--- src/rtl/mem_stage_lsu_pkg.sv ---
// Shared types and helpers for the MEM-stage load/store unit: funct3 codes,
// access sizes, FSM states and the byte-enable / alignment rules.
package mem_stage_lsu_pkg;

    typedef enum logic [2:0] {
        F3_B  = 3'b000,
        F3_H  = 3'b001,
        F3_W  = 3'b010,
        F3_BU = 3'b100,
        F3_HU = 3'b101
    } lsu_funct3_e;

    typedef enum logic [1:0] {
        SZ_B = 2'd0,
        SZ_H = 2'd1,
        SZ_W = 2'd2
    } lsu_size_e;

    typedef enum logic {
        IDLE = 1'b0,
        WAIT = 1'b1
    } lsu_state_t;

    localparam logic [31:0] LSU_NOP = 32'h0000_0013;

    // Unlisted load encodings fall back to a full word access.
    function automatic lsu_size_e load_size(input logic [2:0] f3);
        case (f3)
            F3_B, F3_BU: return SZ_B;
            F3_H, F3_HU: return SZ_H;
            default:     return SZ_W;
        endcase
    endfunction

    function automatic lsu_size_e store_size(input logic [2:0] f3);
        case (f3)
            F3_B:    return SZ_B;
            F3_H:    return SZ_H;
            default: return SZ_W;
        endcase
    endfunction

    function automatic logic [3:0] size_be(input lsu_size_e size, input logic [1:0] off);
        case (size)
            SZ_B:    return 4'b0001 << off;
            SZ_H:    return off[1] ? 4'b1100 : 4'b0011;
            default: return 4'b1111;
        endcase
    endfunction

    function automatic logic is_misaligned(input lsu_size_e size, input logic [1:0] off);
        case (size)
            SZ_H:    return off[0];
            SZ_W:    return off != 2'b00;
            default: return 1'b0;
        endcase
    endfunction

endpackage

--- src/rtl/mem_stage_lsu_if.sv ---
// Word-addressed req/ack data bus between the MEM stage (master) and memory (slave).
interface mem_stage_lsu_if;

    logic        req;
    logic        we;
    logic [31:0] addr;
    logic [3:0]  be;
    logic [31:0] wdata;
    logic [31:0] rdata;
    logic        ack;

    modport master (
        output req, we, addr, be, wdata,
        input  rdata, ack
    );

    modport slave (
        input  req, we, addr, be, wdata,
        output rdata, ack
    );

endinterface

--- src/rtl/mem_stage_lsu_align.sv ---
// Combinational lane steering: store byte enables and replicated write data,
// load lane extraction with sign or zero extension.
module mem_stage_lsu_align
    import mem_stage_lsu_pkg::*;
(
    input  lsu_size_e   size_i,
    input  logic        sign_i,
    input  logic [1:0]  off_i,
    input  logic [31:0] wdata_i,
    input  logic [31:0] rdata_i,
    output logic [3:0]  be_o,
    output logic [31:0] wdata_o,
    output logic [31:0] rdata_o
);

    logic [7:0]  byte_lane;
    logic [15:0] half_lane;

    // Replicating the data lets memory pick it up on whichever lane the enables select.
    always_comb begin
        be_o = size_be(size_i, off_i);
        case (size_i)
            SZ_B:    wdata_o = {4{wdata_i[7:0]}};
            SZ_H:    wdata_o = {2{wdata_i[15:0]}};
            default: wdata_o = wdata_i;
        endcase
    end

    always_comb begin
        case (off_i)
            2'd0:    byte_lane = rdata_i[7:0];
            2'd1:    byte_lane = rdata_i[15:8];
            2'd2:    byte_lane = rdata_i[23:16];
            default: byte_lane = rdata_i[31:24];
        endcase
        half_lane = off_i[1] ? rdata_i[31:16] : rdata_i[15:0];
    end

    always_comb begin
        case (size_i)
            SZ_B:    rdata_o = {{24{sign_i & byte_lane[7]}}, byte_lane};
            SZ_H:    rdata_o = {{16{sign_i & half_lane[15]}}, half_lane};
            default: rdata_o = rdata_i;
        endcase
    end

endmodule

--- src/rtl/mem_stage_lsu.sv ---
// RV32I MEM stage: drives loads/stores onto the req/ack bus, stalls upstream while
// an access is outstanding, aborts stuck accesses and owns the MEM/WB register.
module mem_stage_lsu
    import mem_stage_lsu_pkg::*;
#(
    parameter logic [31:0] NOP_INST = LSU_NOP,
    parameter int unsigned MAX_WAIT = 255
) (
    input  logic                  clk,
    input  logic                  reset,
    input  logic                  rd_wr_mem_mem,
    input  logic                  mem_wr_mem,
    input  logic                  reg_wr_mem,
    input  logic [1:0]            wb_sel_mem,
    input  logic [31:0]           addr_mem,
    input  logic [31:0]           wdata_mem,
    input  logic [31:0]           Inst_mem,
    input  logic [31:0]           PC_mem,
    mem_stage_lsu_if.master       dbus,
    output logic                  stall_mem,
    output logic                  misalign_exc,
    output logic                  bus_err_exc,
    output logic                  reg_wr_wb,
    output logic [1:0]            wb_sel_wb,
    output logic [31:0]           alu_wb,
    output logic [31:0]           rdata_wb,
    output logic [31:0]           Inst_wb,
    output logic [31:0]           PC_wb
);

    localparam int CNT_W = $clog2(MAX_WAIT + 1);

    logic [2:0]       funct3;
    logic             is_store;
    logic             is_load;
    logic             memop;
    lsu_size_e        size;
    logic             misal_drop;
    logic             access;
    logic             acked;
    logic             abort;
    logic [3:0]       be_lane;
    logic [31:0]      wdata_lane;
    logic [31:0]      ld_ext;
    logic [31:0]      rdata_d;

    lsu_state_t       state_q;
    logic [CNT_W-1:0] wait_cnt_q;
    logic             reg_wr_q;
    logic [1:0]       wb_sel_q;
    logic [31:0]      alu_q;
    logic [31:0]      rdata_q;
    logic [31:0]      inst_q;
    logic [31:0]      pc_q;
    logic             mis_exc_q;
    logic             bus_err_q;

    assign funct3   = Inst_mem[14:12];
    assign is_store = mem_wr_mem;
    assign is_load  = rd_wr_mem_mem & ~mem_wr_mem;
    assign memop    = rd_wr_mem_mem | mem_wr_mem;
    assign size     = is_store ? store_size(funct3) : load_size(funct3);

    // EX/MEM is frozen while stalled, so WAIT keeps reissuing the same access.
    assign misal_drop = (state_q == IDLE) & memop & is_misaligned(size, addr_mem[1:0]);
    assign access     = (state_q == WAIT) | (memop & ~misal_drop);
    assign acked      = access & dbus.ack;
    assign abort      = (state_q == WAIT) & ~dbus.ack & (wait_cnt_q == CNT_W'(MAX_WAIT));
    assign stall_mem  = access & ~dbus.ack & ~abort;

    mem_stage_lsu_align u_align (
        .size_i  (size),
        .sign_i  (~funct3[2]),
        .off_i   (addr_mem[1:0]),
        .wdata_i (wdata_mem),
        .rdata_i (dbus.rdata),
        .be_o    (be_lane),
        .wdata_o (wdata_lane),
        .rdata_o (ld_ext)
    );

    assign dbus.req   = access;
    assign dbus.we    = is_store;
    assign dbus.addr  = {addr_mem[31:2], 2'b00};
    assign dbus.be    = be_lane;
    assign dbus.wdata = wdata_lane;

    assign rdata_d = (acked & is_load) ? ld_ext : 32'h0;

    always_ff @(posedge clk) begin
        if (reset) begin
            state_q    <= IDLE;
            wait_cnt_q <= '0;
            reg_wr_q   <= 1'b0;
            wb_sel_q   <= 2'b00;
            alu_q      <= 32'h0;
            rdata_q    <= 32'h0;
            inst_q     <= NOP_INST;
            pc_q       <= 32'h0;
            mis_exc_q  <= 1'b0;
            bus_err_q  <= 1'b0;
        end else begin
            mis_exc_q <= misal_drop;
            bus_err_q <= abort;

            case (state_q)
                IDLE: begin
                    if (access && !dbus.ack) begin
                        state_q    <= WAIT;
                        wait_cnt_q <= CNT_W'(1);
                    end
                end
                WAIT: begin
                    if (dbus.ack || abort) begin
                        state_q    <= IDLE;
                        wait_cnt_q <= '0;
                    end else begin
                        wait_cnt_q <= wait_cnt_q + CNT_W'(1);
                    end
                end
                default: begin
                    state_q    <= IDLE;
                    wait_cnt_q <= '0;
                end
            endcase

            // Stalled, aborted and dropped accesses all retire as a bubble.
            if (acked || !(access || misal_drop)) begin
                reg_wr_q <= reg_wr_mem;
                wb_sel_q <= wb_sel_mem;
                alu_q    <= addr_mem;
                rdata_q  <= rdata_d;
                inst_q   <= Inst_mem;
                pc_q     <= PC_mem;
            end else begin
                reg_wr_q <= 1'b0;
                wb_sel_q <= 2'b00;
                alu_q    <= 32'h0;
                rdata_q  <= 32'h0;
                inst_q   <= NOP_INST;
                pc_q     <= 32'h0;
            end
        end
    end

    assign misalign_exc = mis_exc_q;
    assign bus_err_exc  = bus_err_q;
    assign reg_wr_wb    = reg_wr_q;
    assign wb_sel_wb    = wb_sel_q;
    assign alu_wb       = alu_q;
    assign rdata_wb     = rdata_q;
    assign Inst_wb      = inst_q;
    assign PC_wb        = pc_q;

endmodule

--- src/flat_wrapper.sv ---
// flat-port wrapper written by rule: the top's interface ports become plain ports
module mem_stage_lsu_flat import mem_stage_lsu_pkg::*;
#(
    parameter logic [31:0] NOP_INST = LSU_NOP,
    parameter int unsigned MAX_WAIT = 255
)
  (clk, reset, rd_wr_mem_mem, mem_wr_mem, reg_wr_mem, wb_sel_mem, addr_mem, wdata_mem, Inst_mem, PC_mem, stall_mem, misalign_exc, bus_err_exc, reg_wr_wb, wb_sel_wb, alu_wb, rdata_wb, Inst_wb, PC_wb, dbus_req, dbus_we, dbus_addr, dbus_be, dbus_wdata, dbus_rdata, dbus_ack);
  mem_stage_lsu_if dbus_i ();
  input  logic clk;
  input  logic reset;
  input  logic rd_wr_mem_mem;
  input  logic mem_wr_mem;
  input  logic reg_wr_mem;
  input  logic [1:0] wb_sel_mem;
  input  logic [31:0] addr_mem;
  input  logic [31:0] wdata_mem;
  input  logic [31:0] Inst_mem;
  input  logic [31:0] PC_mem;
  output logic stall_mem;
  output logic misalign_exc;
  output logic bus_err_exc;
  output logic reg_wr_wb;
  output logic [1:0] wb_sel_wb;
  output logic [31:0] alu_wb;
  output logic [31:0] rdata_wb;
  output logic [31:0] Inst_wb;
  output logic [31:0] PC_wb;
  output wire logic [$bits(dbus_i.req)-1:0] dbus_req;
  output wire logic [$bits(dbus_i.we)-1:0] dbus_we;
  output wire logic [$bits(dbus_i.addr)-1:0] dbus_addr;
  output wire logic [$bits(dbus_i.be)-1:0] dbus_be;
  output wire logic [$bits(dbus_i.wdata)-1:0] dbus_wdata;
  input wire logic [$bits(dbus_i.rdata)-1:0] dbus_rdata;
  input wire logic [$bits(dbus_i.ack)-1:0] dbus_ack;
  assign dbus_req = dbus_i.req;
  assign dbus_we = dbus_i.we;
  assign dbus_addr = dbus_i.addr;
  assign dbus_be = dbus_i.be;
  assign dbus_wdata = dbus_i.wdata;
  assign dbus_i.rdata = dbus_rdata;
  assign dbus_i.ack = dbus_ack;
  mem_stage_lsu #(.NOP_INST(NOP_INST), .MAX_WAIT(MAX_WAIT)) u_core (.clk(clk), .reset(reset), .rd_wr_mem_mem(rd_wr_mem_mem), .mem_wr_mem(mem_wr_mem), .reg_wr_mem(reg_wr_mem), .wb_sel_mem(wb_sel_mem), .addr_mem(addr_mem), .wdata_mem(wdata_mem), .Inst_mem(Inst_mem), .PC_mem(PC_mem), .dbus(dbus_i), .stall_mem(stall_mem), .misalign_exc(misalign_exc), .bus_err_exc(bus_err_exc), .reg_wr_wb(reg_wr_wb), .wb_sel_wb(wb_sel_wb), .alu_wb(alu_wb), .rdata_wb(rdata_wb), .Inst_wb(Inst_wb), .PC_wb(PC_wb));
endmodule
--- config.mk ---
export PLATFORM = ihp-sg13g2
export DESIGN_NAME = mem_stage_lsu_flat
export DESIGN_NICKNAME = d
export VERILOG_FILES = /design/src/rtl/mem_stage_lsu_pkg.sv /design/src/rtl/mem_stage_lsu_if.sv /design/src/rtl/mem_stage_lsu_align.sv /design/src/rtl/mem_stage_lsu.sv /design/src/flat_wrapper.sv
export SDC_FILE = /design/constraint.sdc
export NUM_CORES = 1
export LEC_CHECK = 0
export BUFFER_PORTS_ARGS = -buffer_cell sg13g2_buf_2
export CAP_MARGIN = 20
export CELL_PAD_IN_SITES_DETAIL_PLACEMENT = 1
export CELL_PAD_IN_SITES_GLOBAL_PLACEMENT = 1
export CORE_UTILIZATION = 35
export DETAILED_ROUTE_END_ITERATION = 8
export GPL_ROUTABILITY_DRIVEN = 0
export PLACE_DENSITY = 0.86
export SETUP_SLACK_MARGIN = 0.02
export SLEW_MARGIN = 15
export SYNTH_ARGS = -nofsm -noshare
export SYNTH_HDL_FRONTEND = slang
export SYNTH_SLANG_ARGS = --single-unit
--- constraint.sdc ---
create_clock -name clk -period 2.2 [get_ports clk]
set_clock_uncertainty 0.2 [all_clocks]
set_input_delay 0.33 -clock clk [delete_from_list [all_inputs] [get_ports clk]]
set_output_delay 0.33 -clock clk [all_outputs]
set_load 0.005 [all_outputs]
[Yosys cells after proc, flatten, opt, wreduce, memory -nomap -nowiden]
Index checks and enable logic that the tools add are counted.
Word-level totals
  register bits after elaboration: 142
  bits in latches: 0
  ROM bits: 0
  memories kept: 0
  word-level logic and storage cells: 73
  RAM bits: 0
Cells by class
  equality and inequality tests: 9
  muxes and demuxes: 16
  bitwise gates (word level): 22
  multipliers: 0
  $lt $le $gt $ge: 0
  shift-type cells: 1
  add/subtract/negate cells: 1
  reductions and logical operators: 14
  div/mod/pow operators: 0
Operators with widths (number)
  32-bit one-hot mux with 2 select lines: 2
  8-bit one-hot mux with 3 select lines: 1
  16-bit two-way mux: 1
  8-bit two-way mux: 2
  8-bit one-hot mux with 2 select lines: 1
  1-bit bitwise AND: 12
  8-bit by 1-bit adder with 8-bit output, second input constant: 1
  8-bit == test, second input constant: 1
  1-bit inverter: 8
  2-bit one-hot mux with 2 select lines: 2
  4-bit one-hot mux with 2 select lines: 1
  3-bit == test, second input constant: 2
  2-bit OR reduction: 3
  2-bit by 1-bit == test with 1-bit output, second input constant: 2
  2-bit == test, second input constant: 2
  2-bit zero test: 2
  4-bit two-way mux: 1
  1-bit one-hot mux with 2 select lines: 2
  1-bit by 2-bit << shifter with 4-bit output, first input constant: 1
  3-bit by 1-bit == test with 1-bit output, second input constant: 1
  3-bit zero test: 1
  1-bit logical OR: 3
  3-bit OR reduction: 1
  1-bit zero test: 2
  other kinds (6): 8

[Logic depth before layout (Yosys ltp)]
Gate-level depths: netlist (run 1).
  word-level depth: 15
  mapped depth: 10
  gate-level depth less buffers: 5

[Hierarchy]
A second synthesis (run 1) with hierarchy kept.
Unflattened totals
  cell total of the unflattened synthesis: 696
  area total of the unflattened synthesis: 11865.5 µm²
Modules (own cells, without submodules)
  mem_stage_lsu: area each 9942.8 µm², cells an instance 504, times used 1
  mem_stage_lsu_align: area each 1922.7 µm², cells an instance 192, times used 1

[Worst setup path before layout (run 1)]
Ideal clock, no wire load.
  kind: in2reg
  from: in mem_wr_mem
  to: reg u_core.alu_q[15], in the netlist u_core.alu_wb[15]
  stages: 10
  slack: 0.622 ns
  data arrival time: 1.262 ns
  library setup time: 0.116 ns
  buffers on the path: 5
  data required time: 1.884 ns
  cells stage by stage: a21o_1 buf_4 nand3_1 buf_4 nand3_1 a21oi_2 buf_8 buf_16 buf_16 and2_1
On the way
  word-level cells in the longest chain between the ends: 12
  elaborated cells on any way between the ends: 16
Ends and longest elaborated chain
  from (decl): RTL line flat_wrapper.sv:12  | input logic mem_wr_mem;
  2-bit two-way mux: RTL line mem_stage_lsu.sv:62  | assign size = is_store ? store_size(funct3) : load_size(funct3);
  2-bit == test / 2-bit by 1-bit == test with 1-bit output (equally long branches): RTL line mem_stage_lsu_pkg.sv:52  | case (size)
  1-bit one-hot mux with 2 select lines: RTL line mem_stage_lsu_pkg.sv:52
  1-bit bitwise AND: RTL line mem_stage_lsu.sv:65  | assign misal_drop = (state_q == IDLE) & memop & is_misaligned(size, addr_mem[1:0]);
  1-bit inverter: RTL line mem_stage_lsu.sv:66  | assign access = (state_q == WAIT) | (memop & ~misal_drop);
  1-bit bitwise AND: RTL line mem_stage_lsu.sv:66
  1-bit OR: RTL line mem_stage_lsu.sv:66
  1-bit logical OR: RTL line mem_stage_lsu.sv:128  | if (acked || !(access || misal_drop)) begin
  1-bit zero test: RTL line mem_stage_lsu.sv:128
  1-bit logical OR *: RTL line mem_stage_lsu.sv:128
  1-bit inverter (no line) *
  2-bit OR reduction (no line) *
  to (signal assigned): RTL line mem_stage_lsu.sv:131  | alu_q <= addr_mem;
  to (decl): RTL line mem_stage_lsu.sv:51  | logic [31:0] alu_q;
Mark *: on every way between the ends. The rest lies on a longest branch, timed or not.
A chain may end at the register's enable or synchronous reset.

[Final worst setup path (run 1)]
  from: in addr_mem[0]
  to: out stall_mem
On the way
  word-level cells in the longest chain between the ends: 8
Ends and longest elaborated chain
  from (decl): RTL line flat_wrapper.sv:15  | input logic [31:0] addr_mem;
  2-bit nonzero test: RTL line mem_stage_lsu_pkg.sv:54  | SZ_W: return off != 2'b00;
  1-bit one-hot mux with 2 select lines *: RTL line mem_stage_lsu_pkg.sv:52
  1-bit bitwise AND *: RTL line mem_stage_lsu.sv:65
  1-bit inverter *: RTL line mem_stage_lsu.sv:66
  1-bit bitwise AND *: RTL line mem_stage_lsu.sv:66
  1-bit OR *: RTL line mem_stage_lsu.sv:66
  1-bit bitwise AND * (2 in series): RTL line mem_stage_lsu.sv:69  | assign stall_mem = access & ~dbus.ack & ~abort;
  to (decl): RTL line flat_wrapper.sv:19  | output logic stall_mem;
Marked as above.

==> flow_metrics.tcl, run 1 <==
set metrics [dict create \
    cp_max_fo 8 \
    path_cells "dlygate4sd3_1 -> buf_2 -> nor2b_1 -> o21ai_1 -> buf_2 -> and2_1 -> nand2_1 -> nor3_1 -> buf_2" \
    rr_startpoint "u_core.state_q$_SDFF_PP0_" \
    synth_top_area_cell "dfrbpq_1" \
    grt.busiest_layer "Metal2" \
    multi_input_comb_area_um2 3370 \
    whs_ns 0.0129 \
    netlist_area_um2 11300 \
    p_total_w 0.00755 \
    metal2_usage_pct 31.6 \
    cp_slowest_cell "dlygate4sd3_1" \
    drc 0 \
    fin_setup_tns_ns 0 \
    drt_wl_total_um 43800 \
    num_vias 6468 \
    root_buffer "buf_8" \
    critPathLaunchType "input pin" \
    setup-violations-final 0 \
    max_stage_delay_ns 0.36 \
    taps 0 \
    vdd_ir_drop_max_mv 17.6 \
    grtUsagemetal4_pct 0.260 \
    initial_core_util_pct 35.5 \
    cts-buffers-inserted 49 \
    max-cap-violations 0 \
    path_class "in -> out" \
    ys_warn_count 1 \
    tightestPinTransition_ns 0.494 \
    grt_max_degree 17 \
    cp-startpoint "addr_mem[0]" \
    detail-route-antenna-nets 0 \
    h-tree-depth 5 \
    outcome "complete, but fails checks" \
    final_nets 1393 \
    die_x_um 215 \
    synth_ff_type "dfrbpq_1" \
    register_area_um2 6960 \
    finalCritPeriodShare_pct 94.8 \
    antenna_found_initial 0 \
    grt_use_total_pct 12.3 \
    finalCriticalPeriod_ns 2.09 \
    synth_area_leaders "dfrbpq_1 62%, and2_1 9.0%, mux2_1 4.2%, buf_1 4.0%, a21oi_1 3.5%" \
    arrival_ns 1.56 \
    min-delay-start "dbus_rdata[15]" \
    grt_pass1_vias 7034 \
    fmax_ghz 0.479 \
    slew_headroom_pct 80.3 \
    grt_setup_unrepaired "no" \
    yosysUniqueCellTypes 31 \
    yosys_register_bits 142 \
    nFillCells 2029 \
    io_buffer_count 369 \
    clk_pin_slew_ns 0.03 \
    cp.required_ns 1.67 \
    critPathTopFamily "buffers and inverters" \
    grt_overflow 0 \
    hp-class "in -> reg" \
    dieArea_um2 46100 \
    endpoint_kind "output port" \
    grt_first_pass_wirelength_um 61000 \
    syn_area_per_cell_um2 19.5 \
    p_leak_nw 859 \
    diodes 0 \
    drv_fanout 1 \
    io_pins 372 \
    final_layout_size_suffix_gt1_share_pct 34.5 \
    place_hpwl_um 29300 \
    first_pass_iters 5 \
    failed_checks "max-fanout violations" \
    final_util_pct 58.8 \
    core_um2 31800 \
    report.final.hold_viol_count 0 \
    cp.buffers_inverters 4 \
    vias_per_cell 5.23 \
    maxSlewViolCount 0 \
    wire_per_inst_um 35.4 \
    drt_iter0_drc 407 \
    cts_buffer_depth 3 \
    yosysTopAreaCellShare_pct 61.6 \
    synth_cells 578 \
    power_density_nw_per_um2 404 \
    metal3_usage_pct 18.8 \
    row_count 47 \
    synthToLayoutAreaGrowth_pct 65.5 \
    die_h_um 215 \
    clock_latency_ns 0.36 \
    crit_path_frequent_cell "buf_2" \
    cts.sinks 142 \
    ys_seq_area_share_pct 61.6 \
    tritoncts "built" \
]
-- timing repair --
action,in CTS,in global routing
setup endpoints to repair,0,1
endpoints found under the hold margin,120,0
hold buffers,117,0
setup buffers,0,2
resized for setup,0,1
-- layer usage --
layer / up-vias / wire [um]
Metal1: 3161 / -
Metal2: 3152 / 23600
Metal3: 149 / 19100
Metal4: 6 / 1030
Metal5: - / 26
-- layout by cell type, fill, tap and decap left out, drive strengths merged, types with 11 or more instances in the layout --
master / synthesis / routed
tiehi: 1 / 142
buf: 85 / 471
nand3: 11 / 11
a22oi: 16 / 16
mux2: 26 / 26
nand2: 40 / 40
and2: 112 / 112
nor2: 15 / 15
dlygate4sd3: 0 / 117
inv: 10 / 24
o21ai: 29 / 29
dfrbpq: 142 / 142
a21oi: 44 / 44
-- registers in the layout (all words and copies together), names as in the netlist --
signal / count
u_core.Inst_wb: 32
u_core.PC_wb: 32
u_core.alu_wb: 32
u_core.rdata_wb: 32
u_core.wait_cnt_q: 8
u_core.wb_sel_wb: 2
u_core.bus_err_exc: 1
u_core.misalign_exc: 1
u_core.reg_wr_wb: 1
u_core.state_q: 1
-- power breakdown --
group | total (W) | switching [W] | internal [W]
Sequential | 0.00363 | 0.0000268 | 0.00360
Clock | 0.00321 | 0.00103 | 0.00217
Combinational | 0.000710 | 0.000335 | 0.000375
Total | 0.00755 | 0.00140 | 0.00615
-- stage by stage --
stage / setup slack, ns / std cells / cell area (um2)
after floorplan: 0.622 / 720 / 12300
after global placement: 0.260 / 1054 / 15200
after detailed placement: 0.189 / 1055 / 15200
after CTS: 0.0843 / 1235 / 18700
after global routing: 0.0130 / 1237 / 18700
final: 0.114 / 1237 / 18700
-- cell families after synthesis --
logic type / synth area share (%)
AOI/OAI and AO/OA: 8.80
xor gates and xnor gates: 0.129
buffers and inverters: 8.39
DFF: 61.6
muxes: 4.18
other: 0.129
and+or+nand+nor: 16.8
-- tightest hold or removal path: cells and delay by family --
family,cells,cell delay (ns)
AO/OA/AOI/OAI,2,0.15
buffers and inverters,1,0.07
-- worst paths after layout --
path,endpoint,slack (ns),depth (start not counted)
setup / recovery,stall_mem,0.11,9
hold reg to reg,u_core.wait_cnt_q[7]$_SDFFE_PP0P_,0.11,2
setup reg to reg,u_core.PC_wb[17]$_SDFF_PP0_,0.32,7
hold / removal,u_core.rdata_wb[15]$_SDFF_PP0_,0.01,3
-- cells in the mapped netlist, drive strengths merged (7+ instances only) --
library cell	n
mux2	26
a22oi	16
o21ai	29
nand2	40
buf	85
nor2	15
a221oi	7
inv	10
dfrbpq	142
nand3b	7
nand3	11
a21oi	44
and2	112
-- final cells by class --
| type | instances | share of cell area (%) |
|---|---|---|
| sequential | 142 | 37.2 |
| timing repair buffer | 539 | 30.4 |
| multi-input combinational | 339 | 18.0 |
| clock buffer | 49 | 8.05 |
| tie | 144 | 5.59 |
| clock inverter | 14 | 0.408 |
| inverter | 10 | 0.291 |
(Power assumes the default switching activity.)
==> inputs of run 2 (changes only) <==
- GPL_TIMING_DRIVEN: unset -> 0
==> flow_metrics.tcl, run 2 (same netlist as run 1, synthesis figures left out) <==
set metrics [dict create \
    row_count 47 \
    max-cap-violations 0 \
    grt_setup_unrepaired "no" \
    critPathLaunchType "input pin" \
    detail-route-antenna-nets 0 \
    synthToLayoutAreaGrowth_pct 71.9 \
    taps 0 \
    holdPathEnd "u_core.wait_cnt_q[0]$_SDFFE_PP0P_" \
    min-delay-start "reset" \
    path_class "in -> reg" \
    setup-violations-final 0 \
    cp.required_ns 2.25 \
    drt-metal2-wl_um 26400 \
    io_pins 372 \
    arrival_ns 2.13 \
    report.final.hold_viol_count 0 \
    dieArea_um2 46100 \
    cts_buffer_depth 3 \
    num_vias 6894 \
    h-tree-depth 5 \
    grt_pass1_vias 7323 \
    hold_depth 2 \
    core_um2 31800 \
    cts.sinks 142 \
    r2r_cells 13 \
    max_stage_delay_ns 0.16 \
    slew_headroom_pct 75.4 \
    final_area_um2 19400 \
    fmax_ghz 0.480 \
    die_x_um 215 \
    cts-buffers-inserted 49 \
    wl_metal4_um 1250 \
    vias_per_cell 5.31 \
    endpoint_kind "flop" \
    cp_slowest_cell "nand3_1" \
    final_common_cell "buf_2" \
    vdd_ir_drop_max_mv 5.01 \
    maxSlewViolCount 0 \
    grt_max_degree 17 \
    diodes 0 \
    io_buffer_count 364 \
    cp_max_fo 8 \
    initial_core_util_pct 35.5 \
    placed_cells 1115 \
    reg2reg_to "u_core.alu_wb[20]$_SDFF_PP0_" \
    p_leak_nw 805 \
    place_hpwl_um 29600 \
    rr_startpoint "u_core.state_q$_SDFF_PP0_" \
    grt_overflow 0 \
    drc 0 \
    tightestPinTransition_ns 0.617 \
    antenna_found_initial 0 \
    final_layout_size_suffix_gt1_share_pct 34.1 \
    outcome "complete, but fails checks" \
    finalCritPeriodShare_pct 94.6 \
    drv_fanout 1 \
    clock_latency_ns 0.37 \
    grt_use_total_pct 13.4 \
    die_h_um 215 \
    root_buffer "buf_8" \
    drt_wl_total_um 47600 \
    path_cells "buf_2 -> a21o_1 -> buf_4 -> buf_2 -> nand3_1 -> buf_4 -> nand3_1 -> a21oi_2 -> buf_8 -> buf_4 -> buf_16 -> buf_2 -> buf_16 -> buf_2 -> and2_1" \
    finalCriticalPeriod_ns 2.08 \
    first_pass_iters 5 \
    final_nets 1455 \
    dr_wl_metal3_um 20000 \
    clk_pin_slew_ns 0.03 \
    placedInstanceArea_um2 15800 \
    grt_first_pass_wirelength_um 66100 \
    r2r_slack_ns 0.16 \
    tritoncts "built" \
    final_cell_mix "374 x buf_2, 142 x dfrbpq_1, 142 x tiehi" \
    power_density_nw_per_um2 394 \
    layoutNonFillerInstCount 1299 \
    drt_iter0_drc 343 \
    hp-class "in -> reg" \
    crit_path_frequent_cell "buf_2" \
    wire_per_inst_um 36.7 \
    failed_checks "max-fanout violations" \
]
==> run 2: changes by cell type in the layout (fill, tap and decap cells not counted), sizes merged <==
cell	change
buf	+59
dlygate4sd3	+3
==> run 2: report_power, final <==
part	switching, W	internal (W)
Clock	0.00106	0.00218
Combinational	0.000369	0.000420
Sequential	0.0000244	0.00360
Total	0.00145	0.00620
==> run 2: worst max path at each step <==
stage	from	endpoint	slack [ns]	depth (start not counted)
after floorplan	mem_wr_mem	u_core.alu_wb[15]$_SDFF_PP0_	0.62	10
final	mem_wr_mem	u_core.alu_wb[20]$_SDFF_PP0_	0.12	15
after global routing	mem_wr_mem	u_core.alu_wb[20]$_SDFF_PP0_	0.04	15
after CTS	mem_wr_mem	u_core.alu_wb[22]$_SDFF_PP0_	0.02	15
after global placement	mem_wr_mem	u_core.rdata_wb[12]$_SDFF_PP0_	0.36	10
after detailed placement	mem_wr_mem	u_core.alu_wb[21]$_SDFF_PP0_	-0.75	15
==> run 2: timing repair <==
action | in CTS | in global routing
hold buffers | 119 | 1
endpoints found under the setup margin | 60 | 14
hold endpoints to repair | 119 | 1
gates resized for setup | 3 | 4
setup buffers | 0 | 1
==> run 2: worst max-delay path, delay by kind of cell <==
family	cells	cell delay, ns
buffers and inverters	10	1.15
AND/OR/NAND/NOR	3	0.37
AO/OA/AOI/OAI	2	0.27
==> run 2: area by class of cell <==
| cell class | count | area (um2) |
|---|---|---|
| clock buffers | 49 | 1500 |
| plain buffers | 85 | 893 |
| tie cells | 144 | 1050 |
| repair buffers | 516 | 5510 |
| fillers | 2062 | 12400 |
| multi-input cells | 339 | 3370 |
| inverters | 10 | 54.4 |
| flip-flops and latches | 142 | 6960 |
| clock inverters | 14 | 76.2 |
==> run 2: metal layers <==
layer | GRT usage (%) | vias to the layer above | part of all wire, %
Metal4 | 0.385 | 4 | 2.6
Metal1 | - | 3290 | -
Metal5 | 0 | - | 0.015
Metal2 | 35.3 | 3449 | 55
Metal3 | 19.6 | 151 | 42
==> run 2: per-stage QoR <==
stage | utilization, % | setup WS, ns | hold WS [ns] | setup TNS [ns] | total power [W]
finish | 61.0 | 0.118 | 0.0162 | 0 | 0.00765
floorplan | - | 0.622 | 0.0793 | 0 | 0.00391
global placement | 49.1 | 0.355 | 0.0926 | 0 | 0.00421
CTS | 60.9 | 0.0246 | 0.00354 | 0 | 0.00754
detailed placement | 49.8 | -0.746 | 0.103 | -36.19 | 0.00424
global route | 61.0 | 0.0361 | 0.0121 | 0 | 0.00785
==> inputs of run 3 (changes only) <==
==> constraint.sdc (replaced) <==
create_clock -name clk -period 2.2 [get_ports clk]
set_clock_uncertainty 0.2 [all_clocks]
set_input_delay 0.11 -clock clk [delete_from_list [all_inputs] [get_ports clk]]
set_output_delay 0.11 -clock clk [all_outputs]
set_load 0.005 [all_outputs]
==> flow_metrics.tcl, run 3 (same netlist as run 1, synthesis figures left out) <==
set metrics [dict create \
    outcome "complete, but fails checks" \
    failed_checks "max-fanout violations" \
    final_area_um2 19900 \
    max-cap-violations 0 \
    cts_buffer_depth 3 \
    grt_use_total_pct 13.5 \
    row_count 47 \
    whs_ns 0.0158 \
    min-delay-start "Inst_mem[14]" \
    diodes 0 \
    die_h_um 215 \
    max_stage_delay_ns 0.17 \
    io_buffer_count 364 \
    power.net_switching_w 0.00145 \
    dieArea_um2 46100 \
    p_int_w 0.00622 \
    final_layout_size_suffix_gt1_share_pct 33.2 \
    maxSlewViolCount 0 \
    power_frac_comb_pct 10.6 \
    slew_headroom_pct 72.7 \
    cp-startpoint "u_core.state_q$_SDFF_PP0_" \
    drt_iter0_drc 374 \
    cts.sinks 142 \
    tritoncts "built" \
    setup-violations-final 0 \
    root_buffer "buf_8" \
    grt_overflow 0 \
    num_vias 7122 \
    cts-buffers-inserted 49 \
    detail-route-antenna-nets 0 \
    placedInstanceArea_um2 15800 \
    grtUsagemetal4_pct 0.269 \
    final_common_cell "buf_2" \
    fin_setup_tns_ns 0 \
    fmax_ghz 0.492 \
    first_pass_iters 4 \
    report.final.hold_viol_count 0 \
    finalCriticalPeriod_ns 2.03 \
    grt_first_pass_wirelength_um 66900 \
    grt_max_degree 17 \
    initial_core_util_pct 35.5 \
    path_class "reg -> reg" \
    h-tree-depth 5 \
    critPathLaunchType "flop" \
    drt_wl_total_um 47900 \
    rr_startpoint "u_core.state_q$_SDFF_PP0_" \
    p_leak_nw 776 \
    antenna_found_initial 0 \
    wire_per_inst_um 36.1 \
    power_frac_clock_pct 42.1 \
    cp_max_fo 8 \
    power_density_nw_per_um2 386 \
    post-place-ws_ns -0.526 \
    placed_cells 1115 \
    layoutNonFillerInstCount 1328 \
    tightestPinTransition_ns 0.683 \
    place_hpwl_um 29600 \
    taps 0 \
    cp.required_ns 2.25 \
    drc 0 \
    switching_share_pct 18.9 \
    crit_path_frequent_cell "buf_2" \
    die_x_um 215 \
    vdd_ir_drop_max_mv 5.38 \
    arrival_ns 2.08 \
    hp-class "in -> reg" \
    grt_setup_unrepaired "no" \
    final_cell_mix "372 x buf_2, 149 x dlygate4sd3_1, 142 x dfrbpq_1, 142 x tiehi, 112 x and2_1" \
    finalCritPeriodShare_pct 92.4 \
    grt_pass1_vias 7479 \
    io_pins 372 \
    endpoint_kind "flop" \
    clock_latency_ns 0.37 \
    path_cells "buf_2 -> inv_1 -> nand3_1 -> buf_4 -> nand3_1 -> a21oi_2 -> buf_8 -> buf_4 -> buf_16 -> buf_2 -> buf_16 -> buf_2 -> and2_1" \
    cp_slowest_cell "dfrbpq_1" \
    final_nets 1484 \
    core_um2 31800 \
    grt.busiest_layer "Metal2" \
    metal3_usage_pct 19.8 \
    p_seq_share_pct 47.3 \
    vias_per_cell 5.36 \
    drv_fanout 1 \
    metal2_usage_pct 35.6 \
    synthToLayoutAreaGrowth_pct 76.1 \
    setup_ws_ns 0.168 \
    clk_pin_slew_ns 0.03 \
]
-- run 3: power by group through the flow --
stage                     clock [W]  sequential [W]  combinational (W)
after floorplan                   0         0.00365           0.000259
after global placement            0         0.00365           0.000561
after detailed placement          0         0.00365           0.000595
after CTS                   0.00318         0.00362           0.000765
after global routing        0.00337         0.00363           0.000866
final                       0.00323         0.00363           0.000811
-- run 3: timing repair --
item,in CTS,in global routing
endpoints found under the hold margin,136,0
hold buffers,149,0
cloned,0,0
setup buffers,0,1
resized for setup,3,2
endpoints found under the setup margin,16,9
-- run 3: per-layer routing --
| metal | routed length, um | vias to the layer above | share of wire [%] |
|---|---|---|---|
| Metal1 | - | 3347 | - |
| Metal2 | 26500 | 3581 | 55 |
| Metal3 | 20100 | 194 | 42 |
| Metal4 | 1330 | 0 | 2.8 |
| Metal5 | 0 | - | 0 |
-- run 3: through the flow --
stage | util [%] | total power [W]
detailed placement | 49.8 | 0.00424
global placement | 49.1 | 0.00421
global route | 62.5 | 0.00786
CTS | 62.5 | 0.00756
floorplan | - | 0.00391
finish | 62.5 | 0.00766
-- run 3: critical path: cells and delay by family (launching register included) --
family          cells  cell delay (ns)
buf+inv             9             1.05
simple gates        3             0.36
flops               1             0.17
compound gates      1             0.13
-- run 3: cell type report --
class / instances / area (um2)
Buffer: 85 / 893
Clock buffer: 49 / 1500
Timing Repair Buffer: 545 / 5980
Clock inverter: 14 / 76.2
Multi-Input combinational cell: 339 / 3370
Sequential cell: 142 / 6960
Tie cell: 144 / 1050
Inverter: 10 / 54.4
Fill cell: 2070 / 11900
-- run 3: worst paths after layout --
| kind | endpoint | slack, ns | cells after the start |
|---|---|---|---|
| worst max-delay path | u_core.alu_wb[16]$_SDFF_PP0_ | 0.17 | 13 |
| worst min register to register | u_core.wait_cnt_q[7]$_SDFFE_PP0P_ | 0.11 | 2 |
| worst min-delay path | u_core.rdata_wb[28]$_SDFF_PP0_ | 0.02 | 4 |
| worst max register to register | u_core.alu_wb[16]$_SDFF_PP0_ | 0.17 | 13 |
